==> config.mk <==
export PLATFORM = ihp-sg13g2
export DESIGN_NAME = s298_bist_ctrl
export DESIGN_NICKNAME = d
export VERILOG_FILES = /design/src/rtl/bist_pkg.sv /design/src/rtl/bist_misr.sv /design/src/rtl/s298_bist_ctrl.sv
export SDC_FILE = /design/constraint.sdc
export NUM_CORES = 1
export LEC_CHECK = 0
export BUFFER_PORTS_ARGS = -buffer_cell sg13g2_buf_2
export CAP_MARGIN = 20
export CORE_ASPECT_RATIO = 0.75
export CORE_MARGIN = 20
export CORE_UTILIZATION = 50
export DETAILED_ROUTE_END_ITERATION = 12
export GPL_TIMING_DRIVEN = 0
export PLACE_DENSITY_LB_ADDON = 0.25
export SLEW_MARGIN = 40
export SYNTH_ARGS = -nofsm -noshare
export SYNTH_HDL_FRONTEND = slang
export SYNTH_SLANG_ARGS = --single-unit
==> constraint.sdc <==
create_clock -name CK -period 1.5 [get_ports CK]
set_input_delay 0.075 -clock CK [delete_from_list [all_inputs] [get_ports CK]]
set_output_delay 0.075 -clock CK [all_outputs]
set_load 0.03 [all_outputs]
==> src/rtl/bist_pkg.sv <==
// bist_pkg: shared types and constants for the s298 BIST controller and its MISR.
// Latency: n/a (types, constants and one combinational helper).
// Backpressure: n/a.
package bist_pkg;

    // Width of both the pattern-generator LFSR and the signature register.
    localparam int BIST_W = 16;

    // Tap mask for x^16+x^14+x^13+x^11+1 on a shift-left Fibonacci LFSR:
    // bits 15,13,12,10 feed the XOR that becomes the new bit 0.
    localparam logic [BIST_W-1:0] TPG_POLY  = 16'hB400;

    // Feedback polynomial folded in when the MISR's top bit shifts out.
    localparam logic [BIST_W-1:0] MISR_POLY = 16'h100B;

    // Controller phases, in the order a run walks through them.
    typedef enum logic [2:0] {
        IDLE  = 3'd0,
        INIT  = 3'd1,
        RUN   = 3'd2,
        DRAIN = 3'd3,
        DONE  = 3'd4
    } bist_state_e;

    // One step of the pattern generator: shift left, parity of the taps enters at bit 0.
    function automatic logic [BIST_W-1:0] lfsr_step(input logic [BIST_W-1:0] v);
        return {v[BIST_W-2:0], ^(v & TPG_POLY)};
    endfunction

endpackage

==> src/rtl/bist_misr.sv <==
// bist_misr: multiple-input signature register, W bits wide, IN_W-bit parallel input.
// Latency: one cycle from din_i to sig_o when en_i is high.
// Backpressure: none; clr_i beats en_i, rst_i beats both.
module bist_misr
    import bist_pkg::*;
#(
    parameter int              W    = BIST_W,
    parameter logic [W-1:0]    POLY = MISR_POLY,
    parameter int              IN_W = 6
) (
    input  logic            clk_i,
    input  logic            rst_i,
    input  logic            clr_i,
    input  logic            en_i,
    input  logic [IN_W-1:0] din_i,
    output logic [W-1:0]    sig_o
);

    logic [W-1:0] sig_q;
    logic [W-1:0] sig_d;

    // Next signature: shift left, fold POLY in when the top bit falls off, XOR the new response.
    always_comb begin
        sig_d = {sig_q[W-2:0], 1'b0}
              ^ (sig_q[W-1] ? POLY : '0)
              ^ {{(W-IN_W){1'b0}}, din_i};
    end

    // Signature register: reset and clear both return to zero; otherwise compact when enabled.
    always_ff @(posedge clk_i) begin
        if (rst_i || clr_i) begin
            sig_q <= '0;
        end else if (en_i) begin
            sig_q <= sig_d;
        end
    end

    assign sig_o = sig_q;

endmodule

==> src/rtl/s298_bist_ctrl.sv <==
// s298_bist_ctrl: BIST sequencer for s298 - INIT (G0 held high), pseudo-random RUN, DRAIN, DONE with MISR compare.
// Latency: done rises INIT_CYCLES + PATTERN_COUNT + 2 cycles after start is sampled; busy covers the cycles before that.
// Backpressure: none; start honoured only in IDLE/DONE. Optional abort port built when BIST_ABORT_EN is defined.
module s298_bist_ctrl
    import bist_pkg::*;
#(
    parameter int unsigned       PATTERN_COUNT = 256,
    parameter int unsigned       INIT_CYCLES   = 4,
    parameter logic [BIST_W-1:0] TPG_SEED      = 16'hACE1,
    parameter logic [BIST_W-1:0] GOLDEN_SIG    = 16'h0000
) (
    input  logic              CK,
    input  logic              RST,
    input  logic              start,
`ifdef BIST_ABORT_EN
    input  logic              abort,
`endif
    output logic              busy,
    output logic              done,
    output logic              pass,
    output logic [BIST_W-1:0] signature,
    output logic              cut_g0,
    output logic              cut_g1,
    output logic              cut_g2,
    input  logic [5:0]        cut_out
);

    // An all-zero seed would lock the LFSR, so it is replaced by 1.
    localparam logic [BIST_W-1:0] SEED_EFF  = (TPG_SEED == '0) ? 16'h0001 : TPG_SEED;
    // Terminal counts: counters run 0..N-1 inside each timed phase.
    localparam logic [BIST_W-1:0] INIT_LAST = BIST_W'(INIT_CYCLES - 1);
    localparam logic [BIST_W-1:0] RUN_LAST  = BIST_W'(PATTERN_COUNT - 1);

    bist_state_e       state_q;
    logic [BIST_W-1:0] cnt_q;
    logic [BIST_W-1:0] lfsr_q;
    logic [BIST_W-1:0] lfsr_nxt;
    logic              busy_q;
    logic              done_q;
    logic              aborted_q;
    logic [2:0]        cut_q;

    logic              start_ok;
    logic              abort_req;
    logic              misr_clr;
    logic              misr_en;
    logic [BIST_W-1:0] misr_sig;

`ifdef BIST_ABORT_EN
    // Abort only matters while a run is in flight.
    assign abort_req = abort & busy_q;
`else
    assign abort_req = 1'b0;
`endif

    assign lfsr_nxt = lfsr_step(lfsr_q);
    assign start_ok = start & ((state_q == IDLE) | (state_q == DONE));

    // Signature is zeroed on the edge that enters INIT and stays zero throughout INIT.
    assign misr_clr = start_ok | (state_q == INIT);

    // s298 registers its outputs, so the response to pattern i arrives during RUN cycle i+1
    // (or DRAIN for the last one). Skipping RUN cycle 0 gives exactly PATTERN_COUNT updates.
    assign misr_en  = ((state_q == RUN) & (cnt_q != '0)) | (state_q == DRAIN);

    bist_misr #(
        .W    (BIST_W),
        .POLY (MISR_POLY),
        .IN_W (6)
    ) u_misr (
        .clk_i (CK),
        .rst_i (RST),
        .clr_i (misr_clr),
        .en_i  (misr_en & ~abort_req),
        .din_i (cut_out),
        .sig_o (misr_sig)
    );

    // Sequencer: phase, phase counter, pattern LFSR and the registered status/pattern outputs.
    always_ff @(posedge CK) begin
        if (RST) begin
            state_q   <= IDLE;
            cnt_q     <= '0;
            lfsr_q    <= SEED_EFF;
            busy_q    <= 1'b0;
            done_q    <= 1'b0;
            aborted_q <= 1'b0;
            cut_q     <= 3'b000;
        end else if (abort_req) begin
            // Stop where we are; the MISR enable is gated off on this same edge.
            state_q   <= DONE;
            cnt_q     <= '0;
            busy_q    <= 1'b0;
            done_q    <= 1'b1;
            aborted_q <= 1'b1;
            cut_q     <= 3'b000;
        end else begin
            case (state_q)
                IDLE, DONE: begin
                    if (start) begin
                        state_q   <= INIT;
                        cnt_q     <= '0;
                        lfsr_q    <= SEED_EFF;
                        busy_q    <= 1'b1;
                        done_q    <= 1'b0;
                        aborted_q <= 1'b0;
                        cut_q     <= 3'b001;
                    end
                end
                INIT: begin
                    lfsr_q <= SEED_EFF;
                    if (cnt_q == INIT_LAST) begin
                        state_q <= RUN;
                        cnt_q   <= '0;
                        cut_q   <= SEED_EFF[2:0];
                    end else begin
                        cnt_q   <= cnt_q + 16'd1;
                        cut_q   <= 3'b001;
                    end
                end
                RUN: begin
                    lfsr_q <= lfsr_nxt;
                    if (cnt_q == RUN_LAST) begin
                        state_q <= DRAIN;
                        cnt_q   <= '0;
                        cut_q   <= 3'b000;
                    end else begin
                        cnt_q   <= cnt_q + 16'd1;
                        cut_q   <= lfsr_nxt[2:0];
                    end
                end
                DRAIN: begin
                    state_q <= DONE;
                    cnt_q   <= '0;
                    busy_q  <= 1'b0;
                    done_q  <= 1'b1;
                    cut_q   <= 3'b000;
                end
                default: begin
                    state_q   <= IDLE;
                    cnt_q     <= '0;
                    busy_q    <= 1'b0;
                    done_q    <= 1'b0;
                    aborted_q <= 1'b0;
                    cut_q     <= 3'b000;
                end
            endcase
        end
    end

    assign busy      = busy_q;
    assign done      = done_q;
    assign signature = misr_sig;
    assign pass      = done_q & ~aborted_q & (misr_sig == GOLDEN_SIG);
    assign cut_g0    = cut_q[0];
    assign cut_g1    = cut_q[1];
    assign cut_g2    = cut_q[2];

endmodule

==> results of run 1 <==
-- cells in the final DEF (no fill, tap or decap), types with 10 or more instances in the layout --
master and instances:
dfrbpq_1 56, tiehi 56, nand2_1 46, buf_2 45
buf_1 40, a22oi_1 29, nor2_1 28, inv_1 25
a21oi_1 25, mux2_1 16, nand3_1 15, and2_1 15
o21ai_1 14, buf_4 12, xor2_1 10, xnor2_1 10
or2_1 10
-- state kept, by name, summed over array words and instances, names as in the netlist --
register / flops
cnt_q: 16
u_misr.sig_o: 16
state_q: 3
done: 1
cut_q: 3
busy: 1
lfsr_q: 16
-- worst max path at each step --
stage / from / end / slack, ns / cells after the start
detailed placement: cnt_q[2]$_SDFFE_PP0P_ / u_misr.sig_o[2]$_SDFFE_PP0P_ / -0.12 / 7
global route: cnt_q[0]$_SDFFE_PP0P_ / cnt_q[15]$_SDFFE_PP0P_ / 0.007 / 7
floorplan: u_misr.sig_o[15]$_SDFFE_PP0P_ / pass / 0.32 / 4
finish: cnt_q[2]$_SDFFE_PP0P_ / u_misr.sig_o[2]$_SDFFE_PP0P_ / 0.09 / 7
global placement: cnt_q[1]$_SDFFE_PP0P_ / state_q[0]$_SDFFE_PP0P_ / 0.17 / 5
CTS: state_q[1]$_SDFFE_PP0P_ / u_misr.sig_o[2]$_SDFFE_PP0P_ / 0.002 / 7
-- cell type report --
| cell class | count | area [sq um] |
|---|---|---|
| Inverter | 25 | 136.1 |
| Fill cell | 620 | 4371 |
| Sequential cell | 56 | 2743 |
| Multi-Input combinational cell | 276 | 2872 |
| Tie cell | 56 | 406.4 |
| Clock buffer | 9 | 130.6 |
| Buffer | 37 | 362.9 |
| Timing Repair Buffer | 55 | 473.6 |
-- cells in the mapped netlist (2+ instances only) --
library cell and instances:
xor2_1 10, a21o_1 3, nand2b_1 3, xnor2_1 10, nor3_1 11, inv_1 25
a221oi_1 2, a22oi_1 29, nor4_1 12, mux2_1 16, buf_8 4, buf_1 23
and2_1 15, nand2_1 46, o21ai_1 14, dfrbpq_1 56, and4_1 4, buf_4 2
nor2_1 28, or2_1 10, nor2b_1 2, or4_1 2, nand4_1 8, and3_1 3
or3_2 2, a21oi_1 26, nand3_1 15, buf_2 8
-- worst max-delay path, delay by kind of cell (launching register included) --
family | cells | cell delay, ns
flops | 1 | 0.25
compound gates | 1 | 0.18
buf+inv | 3 | 0.35
simple gates | 3 | 0.48
-- layer usage --
metal	global-route usage	up-vias	wire (microns)
Metal5	0.0009214	-	36
Metal4	0.0008251	2	499
Metal3	0.1176	86	5281
Metal2	0.1638	1275	5795
Metal1	-	1584	-
-- cells by family after synthesis --
| logic type | count (synthesis) | synth area share |
|---|---|---|
| simple gates | 166 | 0.2461 |
| compound gates | 74 | 0.1227 |
| buf+inv | 62 | 0.08223 |
| flops | 56 | 0.4521 |
| xor+xnor | 20 | 0.04784 |
| mux | 16 | 0.04784 |
| other cells | 1 | 0.001196 |
-- power by group through the flow --
| stage | registers [mW] | clock network (mW) | logic (mW) |
|---|---|---|---|
| after floorplan | 2.33 | 0 | 0.938 |
| after global placement | 2.30 | 0 | 1.28 |
| after detailed placement | 2.31 | 0 | 1.39 |
| after CTS | 2.28 | 0.560 | 1.42 |
| after global routing | 2.29 | 0.602 | 1.62 |
| final | 2.28 | 0.536 | 1.49 |
-- repair_timing --
action,in CTS,in global routing
resized for setup,4,11
pin swaps,1,4
setup buffers,2,4
endpoints found under the setup margin,14,28
hold endpoints to repair,0,0
==> impl_results.md, run 1 <==
- Outcome: complete, no violations
- Avg WL per Cell: 22.59 microns
- Crit-path cells: nor4_2, and4_1, buf_4, buf_8, buf_4, nand2_1, a221oi_1
- WL final: 11610 microns
- Maximum clock rate: 707.7 MHz
- Cell Int Power: ~3 mW
- Synth warn: 1
- Synth Flop Type: dfrbpq_1
- Fin. Hold Viols: 0
- Switching share of total power: 0.3070
- Post-route setup slack: 0.08695 ns
- Logic pwr share: 0.347
- Crit-path slowest cell: dfrbpq_1
- Clk sinks: between 50 and 60
- # rows: 24
- First-iteration detailed-routing DRC count: 273
- DRC viols: 0
- Count of distinct cell types in the synthesized netlist: 34
- Lkg Pwr: 302.8 nW
- Well Taps: 0
- Fin area: 7125 sq um
- Cells after DPL: 499
- Die area: 22640 sq um
- Average cell area after synthesis: 15.36 sq um
- FF+latch count, synth: 56
- Crit path kind: reg -> reg
- Root Driver: buf_4
- Setup violators final: 0
- CP most frequent cell: buf_4
- Share of layout cells above drive strength 1: 0.1420
- Post-placement setup slack: -0.1152 ns
- Max-cap viol count: 0
- CP Capture Type: flop
- Tmin final: roughly 1.4 ns
- Final net count: 525
- Hpwl dp: 8914 microns
- Power Density: roughly 600 nW/um^2
- DRT antenna net count: 0
- Placed cell areas: 6877 sq um
- Starting Density: 0.5279
- VDD IR-drop max: 10420 uV
- Core Area: 11500 sq um
- Clock group share of total power: 0.124
- Setup TNS: 0 ns
- Final period util: 0.9420
- Initial antenna violation count: 0
- Clock transition at path regs: 0.05 ns
- Worst slew pin tran: 0.2969 ns
- Max clock buf depth: 2
- First-pass GRT wire length: 18240 microns
- Worst flop-to-flop path endpoint: u_misr.sig_o[2]$_SDFFE_PP0P_
- Share of the synthesized area in the top cell type: 0.4521
- Area delta synth->final: 17.40%
- Worst Clk Skew: 0.009467 ns
- Syn Inst Count: 395
- Num ports: 31
- WHS Path Cells: 4
- Chip width: 167.2 microns
- Reg2Reg Depth: 7
- Total gr overflow: 0
- Via/cell ratio: 5.733
- Final std cells w/o fill: 514
- CP Data Arrival Time: 1.49 ns
- Critical path launch point type: flop
- Port buffer count: 29
- Slowest stage delay, CP: 0.25 ns
- Hold Path Class: in -> reg
- NetSw: 1.323 mW
- Flop pwr share: 0.529
- Routed vias: ~2900
- Placer Congestion: 0.4879
- Later-pin clock latency in the skew report: between 0.2 and 0.25 ns
- Relative slew margins: 0.8816
- Mapped cell area: 6069 sq um
- Hold Crit Start: cut_out[2]
- Hold_ws: 0.1438 ns
- Fin util: 0.6198
- Gr usage total: 0.06926
- Pins over their fanout limit: 0
- R2r startpoint: cnt_q[2]$_SDFFE_PP0P_
- Crit Path Max Fanout: 8
- Largest net degree at the start of global routing: 9
- H-Tree Depth: 3
- CTS Hold Bufs: 0
- # diodes: 0
- Synth top area cells: dfrbpq_1 45%, nand2_1 5.5%, a22oi_1 5.2%
- Die Y: 135.4 microns
- Total power: 4.310 mW
- Total CTS buffers: 9
- RSZ-0062 raised after global routing: false
- Flop-to-flop setup slack: 0.09 ns
- 1st-pass router iterations: 4
- CTS tree: done
- Register area share after synthesis: 0.4521
- Slew Viols, Final: 0
- Hold path endpoint: u_misr.sig_o[2]$_SDFFE_PP0P_
- Vias in the first global route: 2997
- CP required: 1.58 ns
- Cell taking the most area after synthesis: dfrbpq_1
Note: power is estimated with default switching activity, not from simulation.
==> run 2: changes to the inputs <==
Settings changed: RECOVER_POWER from default to 50.
==> run 2 against run 1 <==
Compared with the run above:
- design area decreased by 0.59%
- global-route usage unchanged
- sequential share of layout area rose by 0.23 points
- die area stayed put
- critical path type unchanged
- wire length down 0.60%
- largest cell class unchanged
- via count about the same
- setup slack lost 0.012 ns
- critical endpoint is now lfsr_q[15]$_SDFFE_PP1P_
- clock power about the same
==> impl_results.md, run 2 (same netlist as run 1, synthesis figures left out) <==
- Final period util: 0.9502 (was 0.9420)
- Flop-to-flop setup slack: 0.07 ns (was 0.09 ns)
- Gr usage total: 0.06926 (unchanged)
- Die Y: 135.4 microns (unchanged)
- CTS tree: done (unchanged)
- Core Area: 11500 sq um (unchanged)
- Crit-path cells: buf_2, buf_2, inv_1, buf_1, a22oi_1, buf_2, buf_2, buf_2, a22oi_1, or2_1 (was nor4_2, and4_1, buf_4, buf_8, buf_4, nand2_1, a221oi_1)
- Initial antenna violation count: 0 (unchanged)
- Setup violators final: 0 (unchanged)
- Starting Density: 0.5279 (unchanged)
- Routed vias: 2945 (was 2947)
- Hold Path Class: in -> reg (unchanged)
- Vias in the first global route: 2997 (unchanged)
- Area delta synth->final: 16.71% (was 17.40%)
- Power Density: 606.1 nW/um^2 (was 604.8 nW/um^2)
- Switching share of total power: 0.3074 (was 0.3070)
- Cell Int Power: 2.973 mW (was 2.986 mW)
- Avg WL per Cell: 22.46 microns (was 22.59 microns)
- DRC viols: 0 (unchanged)
- Worst Clk Skew: 0.01140 ns (was 0.009467 ns)
- Worst slew pin tran: 0.2973 ns (was 0.2969 ns)
- Hold Crit Start: start (was cut_out[2])
- WL final: 11540 microns (was 11610 microns)
- Max-cap viol count: 0 (unchanged)
- Fin. Hold Viols: 0 (unchanged)
- Logic pwr share: 0.344 (was 0.347)
- CP Capture Type: flop (unchanged)
- CP most frequent cell: buf_2 (was buf_4)
- Critical path launch point type: flop (unchanged)
- H-Tree Depth: 3 (unchanged)
- Most common cell after layout, fill and taps aside: buf_1
- Clock group share of total power: 0.125 (was 0.124)
- # rows: 24 (unchanged)
- CP required: 1.62 ns (was 1.58 ns)
- NetSw: 1.320 mW (was 1.323 mW)
- Final net count: 525 (unchanged)
- CP Data Arrival Time: 1.55 ns (was 1.49 ns)
- Tmin final: 1.425 ns (was 1.413 ns)
- 1st-pass router iterations: 4 (unchanged)
- Final std cells w/o fill: 514 (unchanged)
- Maximum clock rate: 701.6 MHz (was 707.7 MHz)
- Crit path kind: reg -> reg (unchanged)
- Later-pin clock latency in the skew report: 0.24 ns (about the same)
- Cells after DPL: 499 (unchanged)
- CTS Hold Bufs: 0 (unchanged)
- Port buffer count: 29 (unchanged)
- Relative slew margins: 0.8814 (was 0.8816)
- Clk sinks: 56 (unchanged)
- Hpwl dp: 8914 microns (unchanged)
- Hold path endpoint: busy$_SDFFE_PP0P_ (was u_misr.sig_o[2]$_SDFFE_PP0P_)
- Slowest stage delay, CP: 0.19 ns (was 0.25 ns)
- Placer Congestion: 0.4879 (unchanged)
- VDD IR-drop max: 10270 uV (was 10420 uV)
- WHS Path Cells: 4 (unchanged)
- R2r startpoint: state_q[2]$_SDFFE_PP0P_ (was cnt_q[2]$_SDFFE_PP0P_)
- Worst path bufs/invs: 7 (was 3)
- Max clock buf depth: 2 (unchanged)
- Share of layout cells above drive strength 1: 0.09728 (was 0.1420)
- First-iteration detailed-routing DRC count: 272 (was 273)
- Worst flop-to-flop path endpoint: lfsr_q[15]$_SDFFE_PP1P_ (was u_misr.sig_o[2]$_SDFFE_PP0P_)
- Crit-path slowest cell: dfrbpq_1 (unchanged)
- Slew Viols, Final: 0 (unchanged)
- Total CTS buffers: 9 (unchanged)
- Critical path's top delay family: buffers and inverters (was simple AND/OR/NAND/NOR gates)
- RSZ-0062 raised after global routing: false (unchanged)
- Reg2Reg Depth: 10 (was 7)
- Outcome: complete, no violations (unchanged)
- Pins over their fanout limit: 0 (unchanged)
- Well Taps: 0 (unchanged)
- Clock transition at path regs: 0.05 ns (about the same)
- Die area: 22640 sq um (unchanged)
- Commonest cells after routing, fill and taps aside: 63 x buf_1, 56 x dfrbpq_1, 56 x tiehi (was 56 x dfrbpq_1, 56 x tiehi, 46 x nand2_1)
- Num ports: 31 (unchanged)
- Flop pwr share: 0.531 (was 0.529)
- DRT antenna net count: 0 (unchanged)
- Lkg Pwr: 301.7 nW (was 302.8 nW)
- Largest net degree at the start of global routing: 9 (unchanged)
- First-pass GRT wire length: 18240 microns (unchanged)
- Root Driver: buf_4 (unchanged)
- Crit Path Max Fanout: 8 (unchanged)
- Total gr overflow: 0 (unchanged)
- Chip width: 167.2 microns (unchanged)
- Via/cell ratio: 5.730 (was 5.733)
- Total power: 4.293 mW (was 4.310 mW)
- # diodes: 0 (unchanged)
[run 2: cell types whose count changed in the layout (fill, tap and decap cells not counted)]
cell   delta
buf_1    +23
buf_2    -23
[run 2: worst max path at each step]
| stage | from | cells past startpoint | slack (ns) | endpoint |
|---|---|---|---|---|
| finish | state_q[2]$_SDFFE_PP0P_ | 10 | 0.07 | lfsr_q[15]$_SDFFE_PP1P_ |
| global route | state_q[2]$_SDFFE_PP0P_ | 10 | 0.003 | lfsr_q[15]$_SDFFE_PP1P_ |
| CTS | state_q[1]$_SDFFE_PP0P_ | 7 | 0.002 | u_misr.sig_o[2]$_SDFFE_PP0P_ |
| detailed placement | cnt_q[2]$_SDFFE_PP0P_ | 7 | -0.12 | u_misr.sig_o[2]$_SDFFE_PP0P_ |
| global placement | cnt_q[1]$_SDFFE_PP0P_ | 5 | 0.17 | state_q[0]$_SDFFE_PP0P_ |
| floorplan | u_misr.sig_o[15]$_SDFFE_PP0P_ | 4 | 0.32 | pass |
[run 2: layout make-up]
| type | count | area (sq um) |
|---|---|---|
| Sequential cell | 56 | 2743 |
| Multi-Input combinational cell | 276 | 2872 |
| Timing Repair Buffer | 55 | 433.6 |
| Fill cell | 629 | 4413 |
| Tie cell | 56 | 406.4 |
| Clock buffer | 9 | 130.6 |
| Inverter | 25 | 136.1 |
| Buffer | 37 | 361.1 |
[run 2: worst register-to-register path, stage by stage, from the launching register on]
cell and delay, ns:
dfrbpq_1 0.19, buf_2 0.10, buf_2 0.12, inv_1 0.07
buf_1 0.15, a22oi_1 0.11, buf_2 0.15, buf_2 0.11
buf_2 0.12, a22oi_1 0.07, or2_1 0.12
[run 2: what timing repair did]
action | in CTS | in global routing
setup buffers | 2 | 4
endpoints found under the setup margin | 14 | 28
resized for setup | 4 | 11
pin swaps | 1 | 4
[run 2: layer usage]
layer,vias to the layer above,track usage,routed length (microns)
Metal3,86,0.1176,5228
Metal5,-,0.0009214,42
Metal1,1586,-,-
Metal2,1267,0.1638,5899
Metal4,6,0.0008251,372
[run 2: through the flow]
step                      utilization  instance area (sq um)  hold slack [ns]  setup TNS, ns  setup WS, ns
after CTS                      0.6127                   7044           0.1264              0      0.001604
after global placement         0.5855                   6731           0.2800              0        0.1737
after floorplan                     -                   6468           0.2595              0        0.3240
after detailed placement       0.5982                   6877           0.2829        -0.6986       -0.1152
final                          0.6162                   7083           0.1410              0       0.07469
after global routing           0.6162                   7083           0.1313              0      0.003118
[run 2: power groups by stage]
stage | Combinational [mW] | Sequential (mW) | Clock, mW
4_1_cts | 1.42 | 2.28 | 0.560
5_1_grt | 1.60 | 2.29 | 0.602
3_5_place_dp | 1.39 | 2.31 | 0
6_report | 1.48 | 2.28 | 0.536
3_3_place_gp | 1.28 | 2.30 | 0
2_1_floorplan | 0.938 | 2.33 | 0
==> run 3: changes to the inputs <==
Settings changed: PLACE_DENSITY from default to 0.7, PLACE_DENSITY_LB_ADDON 0.25 to default.
==> run 3 against run 2 <==
Compared with the run above:
- hold slack worse by 0.021 ns
- final cell count stayed put
- design area hardly changed
- sequential cell count stayed put
- sequential power hardly changed
- first-iteration DRC count is 17% lower
- critical path depth is 1 lower
- fmax is 0.24% lower
- die area stayed put
- global-route usage is 0.17 points higher
- via count is 1.3% higher
- sequential share of layout area hardly changed
- critical endpoint is now u_misr.sig_o[9]$_SDFFE_PP0P_
- highest routed layer is now Metal4
==> impl_results.md, run 3 (same netlist as run 1, synthesis figures left out) <==
- Port buffer count: 29 (unchanged)
- First-pass GRT wire length: 18640 microns (was 18240 microns)
- Area delta synth->final: 16.74% (was 16.71%)
- Share of layout cells above drive strength 1: 0.1051 (was 0.09728)
- Fin. Hold Viols: 0 (unchanged)
- Maximum clock rate: 699.9 MHz (was 701.6 MHz)
- GR Metal2 Demand/Resource: 0.1696 (was 0.1638)
- Setup violators final: 0 (unchanged)
- Outcome: complete, no violations (unchanged)
- Total CTS buffers: 9 (unchanged)
- Metal3 Use GR: 0.1206 (was 0.1176)
- # diodes: 0 (unchanged)
- Core Area: 11500 sq um (unchanged)
- Final period util: 0.9525 (was 0.9502)
- Routed vias: 2982 (was 2945)
- Die Y: 135.4 microns (unchanged)
- Hold_ws: 0.1200 ns (was 0.1410 ns)
- WL final: 11720 microns (was 11540 microns)
- CP Capture Type: flop (unchanged)
- Slowest stage delay, CP: 0.20 ns (was 0.19 ns)
- CP Data Arrival Time: 1.53 ns (was 1.55 ns)
- Crit path kind: reg -> reg (unchanged)
- 1st-pass router iterations: 4 (unchanged)
- Gr busiest metal: Metal2 (unchanged)
- Slew Viols, Final: 0 (unchanged)
- Die area: 22640 sq um (unchanged)
- Placer Congestion: 0.4949 (was 0.4879)
- Clock transition at path regs: 0.06 ns (was 0.05 ns)
- Hold Path Class: in -> reg (unchanged)
- Relative slew margins: 0.8852 (was 0.8814)
- RSZ-0062 raised after global routing: false (unchanged)
- CP required: 1.61 ns (was 1.62 ns)
- First-iteration detailed-routing DRC count: 227 (was 272)
- Fin area: 7085 sq um (was 7083 sq um)
- Crit-path cells: buf_4, buf_1, buf_1, nor3_2, buf_2, buf_2, nand2_1, mux2_1, a21oi_1 (was buf_2, buf_2, inv_1, buf_1, a22oi_1, buf_2, buf_2, buf_2, a22oi_1, or2_1)
- Vias in the first global route: 3055 (was 2997)
- Via/cell ratio: 5.802 (was 5.730)
- VDD IR-drop max: 17290 uV (was 10270 uV)
- Placed cell areas: 6877 sq um (unchanged)
- Power Density: 603.8 nW/um^2 (was 606.1 nW/um^2)
- Metal4 global-route usage: 0.0002063 (was 0.0008251)
- Total power: 4.278 mW (was 4.293 mW)
- Largest net degree at the start of global routing: 9 (unchanged)
- Fin util: 0.6163 (was 0.6162)
- Max clock buf depth: 2 (unchanged)
- Setup TNS: 0 ns (unchanged)
- DRT antenna net count: 0 (unchanged)
- Num ports: 31 (unchanged)
- Worst path bufs/invs: 5 (was 7)
- Clk sinks: 56 (unchanged)
- Final net count: 525 (unchanged)
- Lkg Pwr: 301.1 nW (was 301.7 nW)
- Tmin final: 1.429 ns (was 1.425 ns)
- Most common cell after layout, fill and taps aside: buf_1 (unchanged)
- Well Taps: 0 (unchanged)
- # rows: 24 (unchanged)
- Chip width: 167.2 microns (unchanged)
- Crit Path Max Fanout: 8 (unchanged)
- Critical path's top delay family: buffers and inverters (unchanged)
- Crit-path slowest cell: nor3_2 (was dfrbpq_1)
- Commonest cells after routing, fill and taps aside: 61 x buf_1, 56 x tiehi, 55 x dfrbpq_1 (was 63 x buf_1, 56 x dfrbpq_1, 56 x tiehi)
- Pins over their fanout limit: 0 (unchanged)
- DRC viols: 0 (unchanged)
- Avg WL per Cell: 22.81 microns (was 22.46 microns)
- Starting Density: 0.5279 (unchanged)
- Gr usage total: 0.07097 (was 0.06926)
- CTS tree: done (unchanged)
- Hpwl dp: 9083 microns (was 8914 microns)
- H-Tree Depth: 3 (unchanged)
- Later-pin clock latency in the skew report: 0.24 ns (about the same)
- Total gr overflow: 0 (unchanged)
- Root Driver: buf_4 (unchanged)
- Initial antenna violation count: 0 (unchanged)
- Critical path launch point type: flop (unchanged)
- Worst slew pin tran: 0.2878 ns (was 0.2973 ns)
- Flop-to-flop setup slack: 0.07 ns (about the same)
- Worst Clk Skew: 0.007698 ns (was 0.01140 ns)
- Max-cap viol count: 0 (unchanged)
==> run 3: metrics by stage <==
step / setup WS, ns / std cells
3_5_place_dp: -0.09703 / 499
3_3_place_gp: 0.1610 / 479
5_1_grt: 0.0009446 / 514
6_report: 0.07129 / 514
2_1_floorplan: 0.3240 / 450
4_1_cts: 0.004234 / 510
==> run 3: power breakdown <==
part           internal, mW  switching (mW)
Sequential             2.20          0.0787
Clock                 0.222           0.314
Combinational         0.542           0.919
==> run 3: path summary, 6_finish.rpt <==
path	cells past startpoint	from	endpoint
worst min-delay path	4	cut_out[2]	u_misr.sig_o[2]$_SDFFE_PP0P_
worst min register to register	2	cut_q[1]$_SDFFE_PP0P_	cut_q[1]$_SDFFE_PP0P_
worst max register to register	9	state_q[0]$_SDFFE_PP0P_	u_misr.sig_o[9]$_SDFFE_PP0P_
worst max-delay path	9	state_q[0]$_SDFFE_PP0P_	u_misr.sig_o[9]$_SDFFE_PP0P_
==> run 3: tightest hold or removal path: cells and delay by family <==
kind	cells	cell delay, ns
buf+inv	1	0.06
xor+xnor	1	0.07
compound gates	1	0.06
simple gates	1	0.06
==> run 3: routing by layer <==
layer,vias to the layer above,routed length [microns]
Metal1,1581,-
Metal2,1330,5875
Metal3,71,5507
Metal4,0,341
Metal5,-,0
==> run 3: cell type report <==
cell class	instances	area, sq um
flip-flops and latches	56	2745
clock buffers	9	130.6
plain buffers	37	346.6
inverters	25	136.1
tie cells	56	406.4
multi-input cells	276	2883
fillers	632	4411
repair buffers	55	437.3
==> run 3: what timing repair did <==
action                                  4_1_cts  5_1_grt
hold buffers                                  0        0
pin swaps                                     1        4
endpoints found under the setup margin       19       33
setup buffers                                 2        4
resized for setup                             5       13
